`config.mk`:
```
export PLATFORM = ihp-sg13g2
export DESIGN_NAME = sys_bus_ctrl
export DESIGN_NICKNAME = d
export VERILOG_FILES = /design/src/rtl/sys_bus_ctrl.sv
export SDC_FILE = /design/constraint.sdc
export NUM_CORES = 1
export LEC_CHECK = 0
export BUFFER_PORTS_ARGS = -buffer_cell sg13g2_buf_2
export CAP_MARGIN = 10
export CORE_MARGIN = 20
export CORE_UTILIZATION = 40
export DETAILED_ROUTE_END_ITERATION = 12
export HOLD_SLACK_MARGIN = 0.06
export PLACE_DENSITY = 0.72
export SLEW_MARGIN = 20
export SYNTH_ARGS = -nofsm -noshare
export SYNTH_HDL_FRONTEND = slang
export SYNTH_SLANG_ARGS = --single-unit
```
`constraint.sdc`:
```
create_clock -name clk_i -period 1.9 [get_ports clk_i]
set_input_delay 0.095 -clock clk_i [delete_from_list [all_inputs] [get_ports clk_i]]
set_output_delay 0.095 -clock clk_i [all_outputs]
set_load 0.02 [all_outputs]
```
`src/rtl/sys_bus_ctrl.sv`:
```
// System-bus controller: decodes the LSU address into a peripheral slot, issues a
// one-cycle slot request, waits for ready or timeout and returns a registered response.
module sys_bus_ctrl #(
    parameter int                 N_SLOTS   = 8,
    parameter logic [N_SLOTS-1:0] SLOT_MASK = 8'b1000_1001,
    parameter int                 TIMEOUT   = 15
) (
    input  logic                 clk_i,
    input  logic                 rst_i,
    input  logic                 m_req_i,
    input  logic                 m_we_i,
    input  logic [3:0]           m_be_i,
    input  logic [31:0]          m_addr_i,
    input  logic [31:0]          m_wd_i,
    output logic [31:0]          m_rd_o,
    output logic                 m_ready_o,
    output logic [N_SLOTS-1:0]   s_req_o,
    output logic                 s_we_o,
    output logic [3:0]           s_be_o,
    output logic [31:0]          s_addr_o,
    output logic [31:0]          s_wd_o,
    input  logic [N_SLOTS*32-1:0] s_rd_i,
    input  logic [N_SLOTS-1:0]   s_ready_i,
    output logic                 err_o,
    output logic [31:0]          err_addr_o
);

    localparam int              CW       = (TIMEOUT < 2) ? 1 : $clog2(TIMEOUT);
    localparam logic [CW-1:0]   CNT_LAST = CW'(TIMEOUT - 1);

    typedef enum logic [1:0] {IDLE, ISSUE, WAIT, DONE} state_t;

    state_t               state_q;
    logic [CW-1:0]        cnt_q;
    logic [N_SLOTS-1:0]   sel_oh_q;
    logic                 we_q;
    logic [3:0]           be_q;
    logic [31:0]          addr_q;
    logic [31:0]          wd_q;
    logic [N_SLOTS-1:0]   s_req_q;
    logic                 m_ready_q;
    logic [31:0]          m_rd_q;
    logic                 err_q;
    logic [31:0]          err_addr_q;

    logic [N_SLOTS-1:0]   dec_oh_d;
    logic                 mapped_d;
    logic                 ready_sel_d;
    logic [31:0]          rd_sel_d;

    // Slots at or beyond N_SLOTS decode to all-zero and therefore read as unmapped.
    always_comb begin
        dec_oh_d = '0;
        rd_sel_d = '0;
        for (int k = 0; k < N_SLOTS; k++) begin
            dec_oh_d[k] = (m_addr_i[31:24] == 8'(k));
            if (sel_oh_q[k]) rd_sel_d = s_rd_i[32*k +: 32];
        end
    end

    assign mapped_d    = |(dec_oh_d & SLOT_MASK);
    assign ready_sel_d = |(s_ready_i & sel_oh_q);

    always_ff @(posedge clk_i) begin
        if (rst_i) begin
            state_q    <= IDLE;
            cnt_q      <= '0;
            sel_oh_q   <= '0;
            we_q       <= 1'b0;
            be_q       <= '0;
            addr_q     <= '0;
            wd_q       <= '0;
            s_req_q    <= '0;
            m_ready_q  <= 1'b0;
            m_rd_q     <= '0;
            err_q      <= 1'b0;
            err_addr_q <= '0;
        end else begin
            // NOTE: pulse outputs default low here, so any assignment below lasts one cycle.
            s_req_q   <= '0;
            m_ready_q <= 1'b0;
            err_q     <= 1'b0;
            case (state_q)
                IDLE: begin
                    if (m_req_i) begin
                        we_q     <= m_we_i;
                        be_q     <= m_be_i;
                        addr_q   <= m_addr_i;
                        wd_q     <= m_wd_i;
                        sel_oh_q <= dec_oh_d & SLOT_MASK;
                        if (mapped_d) begin
                            state_q <= ISSUE;
                            s_req_q <= dec_oh_d;
                        end else begin
                            state_q    <= DONE;
                            m_ready_q  <= 1'b1;
                            m_rd_q     <= '0;
                            err_q      <= 1'b1;
                            err_addr_q <= m_addr_i;
                        end
                    end
                end
                ISSUE, WAIT: begin
                    // Ready is tested before the timeout so a last-cycle ready still returns data.
                    if (ready_sel_d) begin
                        state_q   <= DONE;
                        m_ready_q <= 1'b1;
                        m_rd_q    <= we_q ? 32'd0 : rd_sel_d;
                    end else if (state_q == WAIT && cnt_q == CNT_LAST) begin
                        state_q    <= DONE;
                        m_ready_q  <= 1'b1;
                        m_rd_q     <= '0;
                        err_q      <= 1'b1;
                        err_addr_q <= addr_q;
                    end else begin
                        state_q <= WAIT;
                        cnt_q   <= (state_q == ISSUE) ? '0 : cnt_q + 1'b1;
                    end
                end
                DONE: begin
                    state_q <= IDLE;
                    m_rd_q  <= '0;
                end
                default: state_q <= IDLE;
            endcase
        end
    end

    assign m_ready_o  = m_ready_q;
    assign m_rd_o     = m_rd_q;
    assign err_o      = err_q;
    assign err_addr_o = err_addr_q;
    assign s_req_o    = s_req_q;
    assign s_we_o     = we_q;
    assign s_be_o     = be_q;
    assign s_addr_o   = {8'd0, addr_q[23:0]};
    assign s_wd_o     = wd_q;

endmodule
```
# Word level (Yosys, flattened, before mapping)

Cells that the tools add are included.

Bitwise logic cells: 6
Add/sub/neg operators: 1
Equality and inequality tests: 16
Reductions and logical operators: 12
Mux-type cells: 27

Operators with widths:

| kind                | number |
|---|---|
| $mux 32             | 12 |
| $pmux 32 s3         | 1 |
| $pmux 32 s2         | 1 |
| $eq 8x3->1 const B  | 4 |
| $eq 8x2->1 const B  | 2 |
| $and 8x8->8         | 1 |
| $eq 8x1->1 const B  | 1 |
| $logic_not 8->1     | 1 |
| $ne 2x2->1 const B  | 4 |
| $reduce_or 8->1     | 1 |
| $mux 1              | 7 |
| $pmux 2 s3          | 1 |
| $reduce_and 3->1    | 2 |
| $not 1->1           | 5 |
| $reduce_and 5->1    | 1 |
| $add 4x1->4 const B | 1 |
| $eq 2x2->1 const B  | 2 |
| $eq 4x4->1 const B  | 1 |
| $mux 2              | 2 |
| $mux 4              | 1 |
| $pmux 1 s2          | 2 |
| $reduce_or 4->1     | 1 |
| $ne 3x3->1 const B  | 1 |
| $reduce_or 3->1     | 1 |
| 6 further kinds     | 6 |

Flip-flop bits (word level): 152
Output and inout bits: 143
Bits of input ports: 336

# Depth between registers and ports, before layout

Gate-level depths: netlist (run 1).

Depth after elaboration: 6
Gate-level depth with buffers: 8

# Least setup slack after synthesis (run 1)

Ideal clock, no wire load.

Path kind: register -> register
Start point: register state_q[1]
End point: register err_addr_q[10] (netlist: err_addr_o[10])
Required time: 1.769 ns
Clock period less this slack: 1.197 ns
Path buffers: 3
Library setup time: 0.131 ns
Slack: 0.703 ns
Cell stages (with the launch flop): 9
Arrival: 1.066 ns
Cells stage by stage: dfrbpq_1 buf_16 nand2_2 nor4_2 nand2b_2 buf_8 buf_16 a221oi_1 nor3_2

Word-level cells in the longest chain between the ends: 4

RTL lines:

| item                                                             | line    | text |
|---|---|---|
| start, declared                                                  | 33      | `state_t state_q;` |
| start signal, assigned                                           | 66      | `state_q <= IDLE;` |
| start signal, assigned                                           | 92      | `state_q <= ISSUE;` |
| start signal, assigned                                           | 95      | `state_q <= DONE;` |
| $eq 2x2->1 or $eq 2x1->1 (tied branches)                         | 83, 109 |  |
| $reduce_or 2->1 or $logic_and 1x1->1 (tied branches)             | 83, 109 |  |
| $ne 2x2->1 (no source line) or $reduce_bool 2->1 (tied branches) | --      |  |
| $reduce_and 5->1 (no source line)                                | --      |  |
| end signal, assigned                                             | 99      | `err_addr_q <= m_addr_i;` |
| end signal, assigned                                             | 114     | `err_addr_q <= addr_q;` |
| end, declared                                                    | 44      | `logic [31:0] err_addr_q;` |

Parallel ways exist; a longest one is shown, timed or not.
A chain may end at the register's enable or synchronous reset.

# Final worst setup path (run 1)

Start point: register sel_oh_q[7]
End point: register m_rd_q[28] (netlist: m_rd_o[28])

Word-level cells in the longest chain between the ends: 4

RTL lines:

| item                                                             | line    | text |
|---|---|---|
| start, declared                                                  | 35      | `logic [N_SLOTS-1:0] sel_oh_q;` |
| start signal, assigned                                           | 90      | `sel_oh_q <= dec_oh_d & SLOT_MASK;` |
| $and 8x8->8 or $mux 32 (tied branches)                           | 62, 57  |  |
| $reduce_or 8->1 or $mux 32 (tied branches)                       | 62, 108 |  |
| $ne 3x3->1 (no source line) or $mux 32 (tied branches)           | --      |  |
| $reduce_and 3->1 (no source line) or $pmux 32 s3 (tied branches) | --      |  |
| end signal, assigned                                             | 108     | `m_rd_q <= we_q ? 32'd0 : rd_sel_d;` |
| end, declared                                                    | 42      | `logic [31:0] m_rd_q;` |

Parallel ways exist; a longest one is shown, timed or not.

==> results of run 1 <==
power by group through the flow:
stage          Sequential (mW)  Clock, mW  Combinational (mW)
2_1_floorplan             4.67          0               0.458
3_3_place_gp              4.63          0               0.792
3_5_place_dp              4.63          0               0.806
4_1_cts                   4.60       3.68               0.946
5_1_grt                   4.61       3.82                1.04
6_report                  4.60       3.62               0.960
metrics by stage:
stage | hold WS, ns | cells
3_5_place_dp | 0.272 | 1332
2_1_floorplan | 0.155 | 1028
4_1_cts | 0.0619 | 1525
5_1_grt | 0.0733 | 1526
6_report | 0.0926 | 1526
3_3_place_gp | 0.264 | 1332
worst max-delay path, delay by kind of cell, from the launching register on:
kind | cells | cell delay (ns)
buffers and inverters | 5 | 1.10
DFF | 1 | 0.25
and+or+nand+nor | 2 | 0.14
AOI/OAI and AO/OA | 2 | 0.09
final cells by class:
cell class | instances | area (um2)
Clock buffer | 49 | 1500
Clock inverter | 8 | 43.5
Fill cell | 1727 | 13500
Inverter | 36 | 196
Multi-Input combinational cell | 564 | 5510
Sequential cell | 152 | 7450
Tie cell | 165 | 1200
Timing Repair Buffer | 552 | 5850
cells by family after synthesis:
family,Yosys count
xor gates and xnor gates,1
buffers and inverters,147
AOI/OAI and AO/OA,220
and+or+nand+nor,342
muxes,1
DFF,152
other,2
flip-flops by register name, indices dropped and copies added (netlist names), 2 cells and up:
| name | cells |
|---|---|
| sel_oh_q | 3 |
| m_rd_o | 32 |
| cnt_q | 4 |
| s_wd_o | 32 |
| state_q | 2 |
| err_addr_o | 32 |
| s_be_o | 4 |
| s_req_o | 8 |
| addr_q | 32 |
how the worst min path moves through the flow:
stage	cells past startpoint	start	slack, ns	endpoint
finish	5	s_rd_i[12]	0.09	m_rd_o[12]
global route	5	s_rd_i[103]	0.07	m_rd_o[7]
CTS	5	s_rd_i[12]	0.06	m_rd_o[12]
detailed placement	3	m_be_i[0]	0.27	s_be_o[0]
global placement	3	m_be_i[0]	0.26	s_be_o[0]
floorplan	1	m_addr_i[26]	0.16	s_req_o[3]
synth_stat cells:
master / count
sg13g2_nand2b_2: 1
sg13g2_nand2b_1: 3
sg13g2_a21oi_2: 1
sg13g2_nor2_2: 1
sg13g2_inv_1: 36
sg13g2_mux2_2: 1
sg13g2_a21oi_1: 74
sg13g2_or3_1: 1
sg13g2_o21ai_1: 71
sg13g2_a21o_1: 6
sg13g2_or4_2: 1
sg13g2_nor2b_2: 1
sg13g2_dfrbpq_1: 152
sg13g2_nor3_2: 60
sg13g2_nand2_2: 2
sg13g2_nand2_1: 209
sg13g2_nor4_1: 4
sg13g2_buf_1: 78
sg13g2_buf_16: 10
sg13g2_nor4_2: 1
sg13g2_a221oi_1: 34
sg13g2_buf_4: 3
sg13g2_buf_2: 13
sg13g2_tiehi: 1
sg13g2_nand3b_1: 1
sg13g2_xnor2_1: 1
sg13g2_tielo: 1
sg13g2_or2_2: 2
sg13g2_nor2_1: 4
sg13g2_buf_8: 7
sg13g2_and2_1: 5
sg13g2_nor2b_1: 36
sg13g2_nor3_1: 7
sg13g2_or4_1: 1
sg13g2_or2_1: 1
sg13g2_nand3_1: 1
sg13g2_a22oi_1: 34
layer usage:
layer	track usage (%)	up-vias	wire (um)
Metal3	17.1	196	19500
Metal2	23.6	3672	20200
Metal4	0.146	0	1140
Metal1	-	4191	-
Metal5	0	-	0
==> flow_results.xml, run 1 <==
<?xml version="1.0" encoding="UTF-8"?>
<metrics>
  <group name="floorplanning">
    <metric name="dieHeight" unit="um">231</metric>
    <metric name="floorplan.tapcells" unit="">0</metric>
    <metric name="die_w" unit="um">231</metric>
    <metric name="dieArea" unit="mm2">0.0531</metric>
    <metric name="core_area" unit="mm2">0.0352</metric>
    <metric name="initial_util" unit="%">41.2</metric>
    <metric name="design.portCount" unit="">479</metric>
    <metric name="num_rows" unit="">49</metric>
  </group>
  <group name="cts">
    <metric name="cts_setup_buffers" unit="">0</metric>
    <metric name="cts_htree_levels" unit="">5</metric>
    <metric name="worstSkewPairLatency" unit="ns">0.37</metric>
    <metric name="cts_buffers" unit="">49</metric>
    <metric name="cts.hold.buffers_added" unit="">136</metric>
    <metric name="cts_tree" unit="">done</metric>
    <metric name="clock-root-buffer" unit="">sg13g2_buf_8</metric>
    <metric name="worst_setup_hold_path_clk_slew" unit="ns">0.03</metric>
    <metric name="cts.path.max_buffers" unit="">3</metric>
    <metric name="clkSinkCount" unit="">152</metric>
    <metric name="post_cts_resized" unit="">0</metric>
  </group>
  <group name="sta">
    <metric name="min_period_over_period" unit="%">89.7</metric>
    <metric name="setup_viol" unit="">0</metric>
    <metric name="worstMarginPinSlew" unit="ns">0.325</metric>
    <metric name="fanout_violations" unit="">1</metric>
    <metric name="final.setup.worst_slack" unit="ns">0.195</metric>
    <metric name="fmax" unit="MHz">587</metric>
    <metric name="clock_skew" unit="ns">0.00380</metric>
    <metric name="report.final.hold_viol_count" unit="">0</metric>
    <metric name="post-route-min-period" unit="ns">1.70</metric>
    <metric name="setup_tns" unit="ns">0</metric>
    <metric name="setup_repair_after_global_routing_missed_its_margin" unit="">false</metric>
    <metric name="final_max_slew_viol_count" unit="">0</metric>
    <metric name="slew_headroom" unit="%">87.0</metric>
  </group>
  <group name="power">
    <metric name="power.switching" unit="mW">1.68</metric>
    <metric name="p_int" unit="mW">7.49</metric>
    <metric name="total_leakage_power" unit="nW">1020</metric>
    <metric name="clockPowerShare" unit="%">39.4</metric>
    <metric name="vdd.ir_drop.worst" unit="mV">9.49</metric>
    <metric name="power_per_cell_area" unit="mW/mm2">422</metric>
    <metric name="power.combinational.fraction" unit="%">10.5</metric>
    <metric name="power.switching_fraction" unit="%">18.3</metric>
    <metric name="sequentialPowerShare" unit="%">50.1</metric>
    <metric name="design_power_total" unit="mW">9.17</metric>
  </group>
  <group name="drt">
    <metric name="drtAntennaViolNets" unit="">0</metric>
    <metric name="detailedRoute.firstPassIterationCount" unit="">4</metric>
    <metric name="dr.first_iter.drc_count" unit="">423</metric>
    <metric name="route.detailed.wl_per_inst" unit="um">26.8</metric>
    <metric name="viasPerCell" unit="">5.28</metric>
    <metric name="routed_wirelength" unit="um">40900</metric>
    <metric name="routed-via-count" unit="">8059</metric>
    <metric name="drc_violations" unit="">0</metric>
  </group>
  <group name="worst_setup_path">
    <metric name="crit_slowest_cell" unit="">sg13g2_dlygate4sd3_1</metric>
    <metric name="timing.rr.start" unit="">sel_oh_q[7]</metric>
    <metric name="critPathCaptureType" unit="">flop</metric>
    <metric name="cp.required" unit="ns">2.13</metric>
    <metric name="worst_r2r_path_depth" unit="">9</metric>
    <metric name="critPathLaunch" unit="">sel_oh_q[7]</metric>
    <metric name="crit_fanout" unit="">7</metric>
    <metric name="reg2reg_setup_slack" unit="ns">0.20</metric>
    <metric name="startpoint_type" unit="">flop</metric>
    <metric name="critPathCapture" unit="">m_rd_o[28]</metric>
    <metric name="cp_data_arrival_time" unit="ns">1.93</metric>
    <metric name="crit_path_cell_trace" unit="">buf_1, buf_1, buf_1, buf_1, nand2_1, o21ai_1, dlygate4sd3_1, nand2_1, o21ai_1</metric>
    <metric name="worstSetupPathType" unit="">reg -&gt; reg</metric>
    <metric name="r2r-end" unit="">m_rd_o[28]</metric>
    <metric name="worst_path_most_repeated_cell" unit="">sg13g2_buf_1</metric>
    <metric name="slowest_delay" unit="ns">0.39</metric>
  </group>
  <group name="outcome">
    <metric name="failed_checks" unit="">fanout limit</metric>
    <metric name="result_of_the_run" unit="">finished with violations</metric>
  </group>
  <group name="global_routing">
    <metric name="first_pass_grt_wire_length" unit="um">61700</metric>
    <metric name="grt_remaining_overflow" unit="">0</metric>
    <metric name="globalRouteTotalUtil" unit="%">10.1</metric>
    <metric name="largest_net_degree_at_the_start_of_global_routing" unit="">17</metric>
    <metric name="grt_pass1_vias" unit="">8389</metric>
    <metric name="antenna_found_initial" unit="">0</metric>
  </group>
  <group name="cells_and_area">
    <metric name="final_layout_size_suffix_gt1_share" unit="%">28.6</metric>
    <metric name="most-common-layout-cells" unit="">sg13g2_buf_2 (315), sg13g2_nand2_1 (209), sg13g2_dfrbpq_1 (152), sg13g2_tiehi (152), sg13g2_dlygate4sd3_1 (137)</metric>
    <metric name="antenna_cells" unit="">0</metric>
    <metric name="num-nets-final" unit="">1856</metric>
    <metric name="layout.cells.most_common" unit="">sg13g2_buf_2</metric>
    <metric name="layout-area-overhead-vs-synth" unit="%">49.9</metric>
    <metric name="final_util" unit="%">61.8</metric>
    <metric name="final_design_area_no_fill" unit="mm2">0.0218</metric>
  </group>
  <group name="synth">
    <metric name="synthDistinctLibCells" unit="">37</metric>
    <metric name="synth_largest_area_cell" unit="">sg13g2_dfrbpq_1</metric>
    <metric name="synth_comb_area_leader" unit="">simple AND/OR/NAND/NOR gates</metric>
    <metric name="synth.ff_latch_count" unit="">152</metric>
    <metric name="yosys.area_share.xor_xnor" unit="%">0.100</metric>
    <metric name="synth_compound_gate_area_share" unit="%">15.6</metric>
    <metric name="syn_avg_cell_area" unit="um2">16.8</metric>
    <metric name="basic_gate_share_of_the_synthesized_area_counting_and_or_nand_and_nor_cells" unit="%">22.1</metric>
    <metric name="synth.top_cells.by_area" unit="">sg13g2_dfrbpq_1 (51%), sg13g2_nand2_1 (10%), sg13g2_nor3_2 (6.7%)</metric>
    <metric name="synth_sequential_area_ratio" unit="%">51.3</metric>
    <metric name="yosysTopAreaCellShare" unit="%">51.3</metric>
    <metric name="yosys_warnings" unit="">1</metric>
    <metric name="number_of_standard_cells_after_synthesis" unit="">865</metric>
    <metric name="post_synth_instance_area" unit="mm2">0.0145</metric>
    <metric name="muxShareOfSynthArea" unit="%">0.137</metric>
  </group>
  <group name="place">
    <metric name="buffer_ports.inserted" unit="">305</metric>
    <metric name="instance_area_at_placement" unit="mm2">0.0180</metric>
    <metric name="post-dp-hpwl" unit="um">30400</metric>
    <metric name="dpl_worst_slack" unit="ns">0.251</metric>
    <metric name="finalWeightedCongestion" unit="">0.637</metric>
  </group>
  <group name="flow_run">
    <metric name="maxCapViolations" unit="">0</metric>
  </group>
  <group name="hold_path">
    <metric name="holdCritPathClass" unit="">in -&gt; reg</metric>
  </group>
</metrics>
Note: power is estimated with default switching activity, not from simulation.
==> run 2, diff against run 1 <==
Settings changed: CTS_BUF_LIST set to sg13g2_buf_16.
==> flow_results.xml, run 2 (synthesis gave the netlist of run 1 again) <==
<?xml version="1.0" encoding="UTF-8"?>
<metrics>
  <group name="cells_and_area">
    <metric name="final_layout_size_suffix_gt1_share" unit="%">29.7</metric>
    <metric name="layout-area-overhead-vs-synth" unit="%">48.6</metric>
    <metric name="register_area" unit="mm2">0.00745</metric>
    <metric name="final_design_area_no_fill" unit="mm2">0.0216</metric>
    <metric name="num-nets-final" unit="">1801</metric>
    <metric name="layout.cells.most_common" unit="">sg13g2_buf_2</metric>
    <metric name="final_util" unit="%">61.3</metric>
    <metric name="antenna_cells" unit="">0</metric>
    <metric name="n_fill_cell" unit="">1785</metric>
    <metric name="most-common-layout-cells" unit="">sg13g2_buf_2 (315), sg13g2_nand2_1 (209), sg13g2_dfrbpq_1 (152), sg13g2_tiehi (152), sg13g2_buf_1 (98)</metric>
    <metric name="area_used_by_multi_input_combinational_logic" unit="mm2">0.00551</metric>
  </group>
  <group name="cts">
    <metric name="worst_setup_hold_path_clk_slew" unit="ns">0.02</metric>
    <metric name="cts_setup_buffers" unit="">0</metric>
    <metric name="cts_htree_levels" unit="">5</metric>
    <metric name="cts.path.max_buffers" unit="">3</metric>
    <metric name="worstSkewPairLatency" unit="ns">0.28</metric>
    <metric name="cts_buffers" unit="">49</metric>
    <metric name="cts_tree" unit="">done</metric>
    <metric name="clock-root-buffer" unit="">sg13g2_buf_16</metric>
    <metric name="clkSinkCount" unit="">152</metric>
  </group>
  <group name="power">
    <metric name="p_int" unit="mW">8.70</metric>
    <metric name="power.switching_fraction" unit="%">17.8</metric>
    <metric name="total_leakage_power" unit="nW">1030</metric>
    <metric name="power.combinational.fraction" unit="%">8.7</metric>
    <metric name="power_per_cell_area" unit="mW/mm2">491</metric>
    <metric name="vdd.ir_drop.worst" unit="mV">10.6</metric>
    <metric name="sequentialPowerShare" unit="%">43.5</metric>
    <metric name="clockPowerShare" unit="%">47.8</metric>
    <metric name="power.switching" unit="mW">1.89</metric>
  </group>
  <group name="place">
    <metric name="finalWeightedCongestion" unit="">0.637</metric>
    <metric name="dpl_worst_slack" unit="ns">0.251</metric>
    <metric name="post-dp-hpwl" unit="um">30400</metric>
    <metric name="instance_area_at_placement" unit="mm2">0.0180</metric>
    <metric name="buffer_ports.inserted" unit="">305</metric>
  </group>
  <group name="hold_path">
    <metric name="holdCritPathClass" unit="">in -&gt; reg</metric>
    <metric name="worstHoldStart" unit="">s_rd_i[249]</metric>
    <metric name="whs_path_depth" unit="">5</metric>
  </group>
  <group name="drt">
    <metric name="dr.first_iter.drc_count" unit="">314</metric>
    <metric name="drtAntennaViolNets" unit="">0</metric>
    <metric name="detailedRoute.firstPassIterationCount" unit="">4</metric>
    <metric name="wl_metal4" unit="um">334</metric>
    <metric name="drc_violations" unit="">0</metric>
    <metric name="detail_route.wirelength.metal2" unit="um">19300</metric>
    <metric name="routed_wirelength" unit="um">38600</metric>
    <metric name="viasPerCell" unit="">5.12</metric>
    <metric name="route.detailed.wl_per_inst" unit="um">26.3</metric>
    <metric name="wl_metal3" unit="um">19000</metric>
    <metric name="routed-via-count" unit="">7525</metric>
  </group>
  <group name="global_routing">
    <metric name="globalRouteTotalUtil" unit="%">9.51</metric>
    <metric name="metal3_usage" unit="%">16.6</metric>
    <metric name="grt_most_used_layer" unit="">Metal2</metric>
    <metric name="use_metal2" unit="%">21.9</metric>
    <metric name="grt_remaining_overflow" unit="">0</metric>
    <metric name="first_pass_grt_wire_length" unit="um">58400</metric>
    <metric name="largest_net_degree_at_the_start_of_global_routing" unit="">17</metric>
    <metric name="grt_pass1_vias" unit="">8045</metric>
    <metric name="global_route.usage.metal4" unit="%">0</metric>
    <metric name="antenna_found_initial" unit="">0</metric>
  </group>
  <group name="sta">
    <metric name="fanout_violations" unit="">1</metric>
    <metric name="setup_viol" unit="">0</metric>
    <metric name="final.setup.worst_slack" unit="ns">0.241</metric>
    <metric name="setup_repair_after_global_routing_missed_its_margin" unit="">false</metric>
    <metric name="report.final.hold_viol_count" unit="">0</metric>
    <metric name="timing.hold.ws" unit="ns">0.0875</metric>
    <metric name="slew_headroom" unit="%">87.2</metric>
    <metric name="final_max_slew_viol_count" unit="">0</metric>
    <metric name="min_period_over_period" unit="%">87.3</metric>
    <metric name="setup_tns" unit="ns">0</metric>
    <metric name="fmax" unit="MHz">603</metric>
    <metric name="clock_skew" unit="ns">0.00523</metric>
    <metric name="post-route-min-period" unit="ns">1.66</metric>
    <metric name="worstMarginPinSlew" unit="ns">0.321</metric>
  </group>
  <group name="flow_run">
    <metric name="maxCapViolations" unit="">0</metric>
  </group>
  <group name="outcome">
    <metric name="failed_checks" unit="">fanout limit</metric>
    <metric name="result_of_the_run" unit="">finished with violations</metric>
  </group>
  <group name="floorplanning">
    <metric name="dieHeight" unit="um">231</metric>
    <metric name="design.portCount" unit="">479</metric>
    <metric name="die_w" unit="um">231</metric>
    <metric name="core_area" unit="mm2">0.0352</metric>
    <metric name="num_rows" unit="">49</metric>
    <metric name="dieArea" unit="mm2">0.0531</metric>
    <metric name="floorplan.tapcells" unit="">0</metric>
    <metric name="initial_util" unit="%">41.2</metric>
  </group>
  <group name="worst_setup_path">
    <metric name="worstSetupPathType" unit="">reg -&gt; reg</metric>
    <metric name="critPathCaptureType" unit="">flop</metric>
    <metric name="startpoint_type" unit="">flop</metric>
    <metric name="critPathLaunch" unit="">state_q[1]</metric>
    <metric name="cp.required" unit="ns">2.06</metric>
    <metric name="worst_r2r_path_depth" unit="">7</metric>
    <metric name="timing.rr.start" unit="">state_q[1]</metric>
    <metric name="crit_fanout" unit="">8</metric>
    <metric name="cp_data_arrival_time" unit="ns">1.82</metric>
  </group>
</metrics>
## run 2: changes by cell type in the layout (fill, tap and decap cells not counted), sizes merged
cell and change:
dlygate4sd3 -55
## run 2: routing by layer
layer   up-vias  share of wire [%]
Metal2     3378                 50
Metal1     4077                  -
Metal4        0               0.86
Metal5        -                  0
Metal3       70                 49
## run 2: worst max-delay path: stages (launching register included)
cell and delay (ns):
sg13g2_dfrbpq_1 0.24, sg13g2_buf_1 0.14, sg13g2_nand2_2 0.07, sg13g2_nor4_2 0.29, sg13g2_nand2b_2 0.26, sg13g2_buf_1 0.23, sg13g2_a221oi_1 0.23, sg13g2_nor3_2 0.07
## run 2: final timing paths
path	end	slack, ns
max	err_addr_o[4]	0.24
min	m_rd_o[25]	0.09
max reg2reg	err_addr_o[4]	0.24
min reg2reg	s_be_o[2]	0.29
## run 2: layout make-up
class                   count  area share [%]
inverters                  36           0.908
clock inverters             8           0.202
tie cells                 165            5.55
repair buffers            497            23.0
flip-flops and latches    152            34.5
clock buffers              49            10.3
multi-input cells         564            25.6
## run 2: per-stage QoR
stage                     power (mW)  instances
after floorplan                 5.13       1028
after global placement          5.42       1332
after detailed placement        5.44       1332
after CTS                       10.6       1471
after global routing            10.9       1471
final                           10.6       1471
## run 2: power by group through the flow
stage / Sequential [mW] / Clock, mW / Combinational, mW
detailed placement: 4.63 / 0 / 0.806
floorplan: 4.67 / 0 / 0.458
global route: 4.62 / 5.25 / 1.01
CTS: 4.60 / 5.12 / 0.916
finish: 4.60 / 5.06 / 0.925
global placement: 4.63 / 0 / 0.792
## run 2: repair_timing
| item | 4_1_cts | 5_1_grt |
|---|---|---|
| endpoints found under the hold margin | 100 | 0 |
| gates resized for setup | 0 | 0 |
| hold buffers | 82 | 0 |
| endpoints found under the setup margin | 0 | 0 |
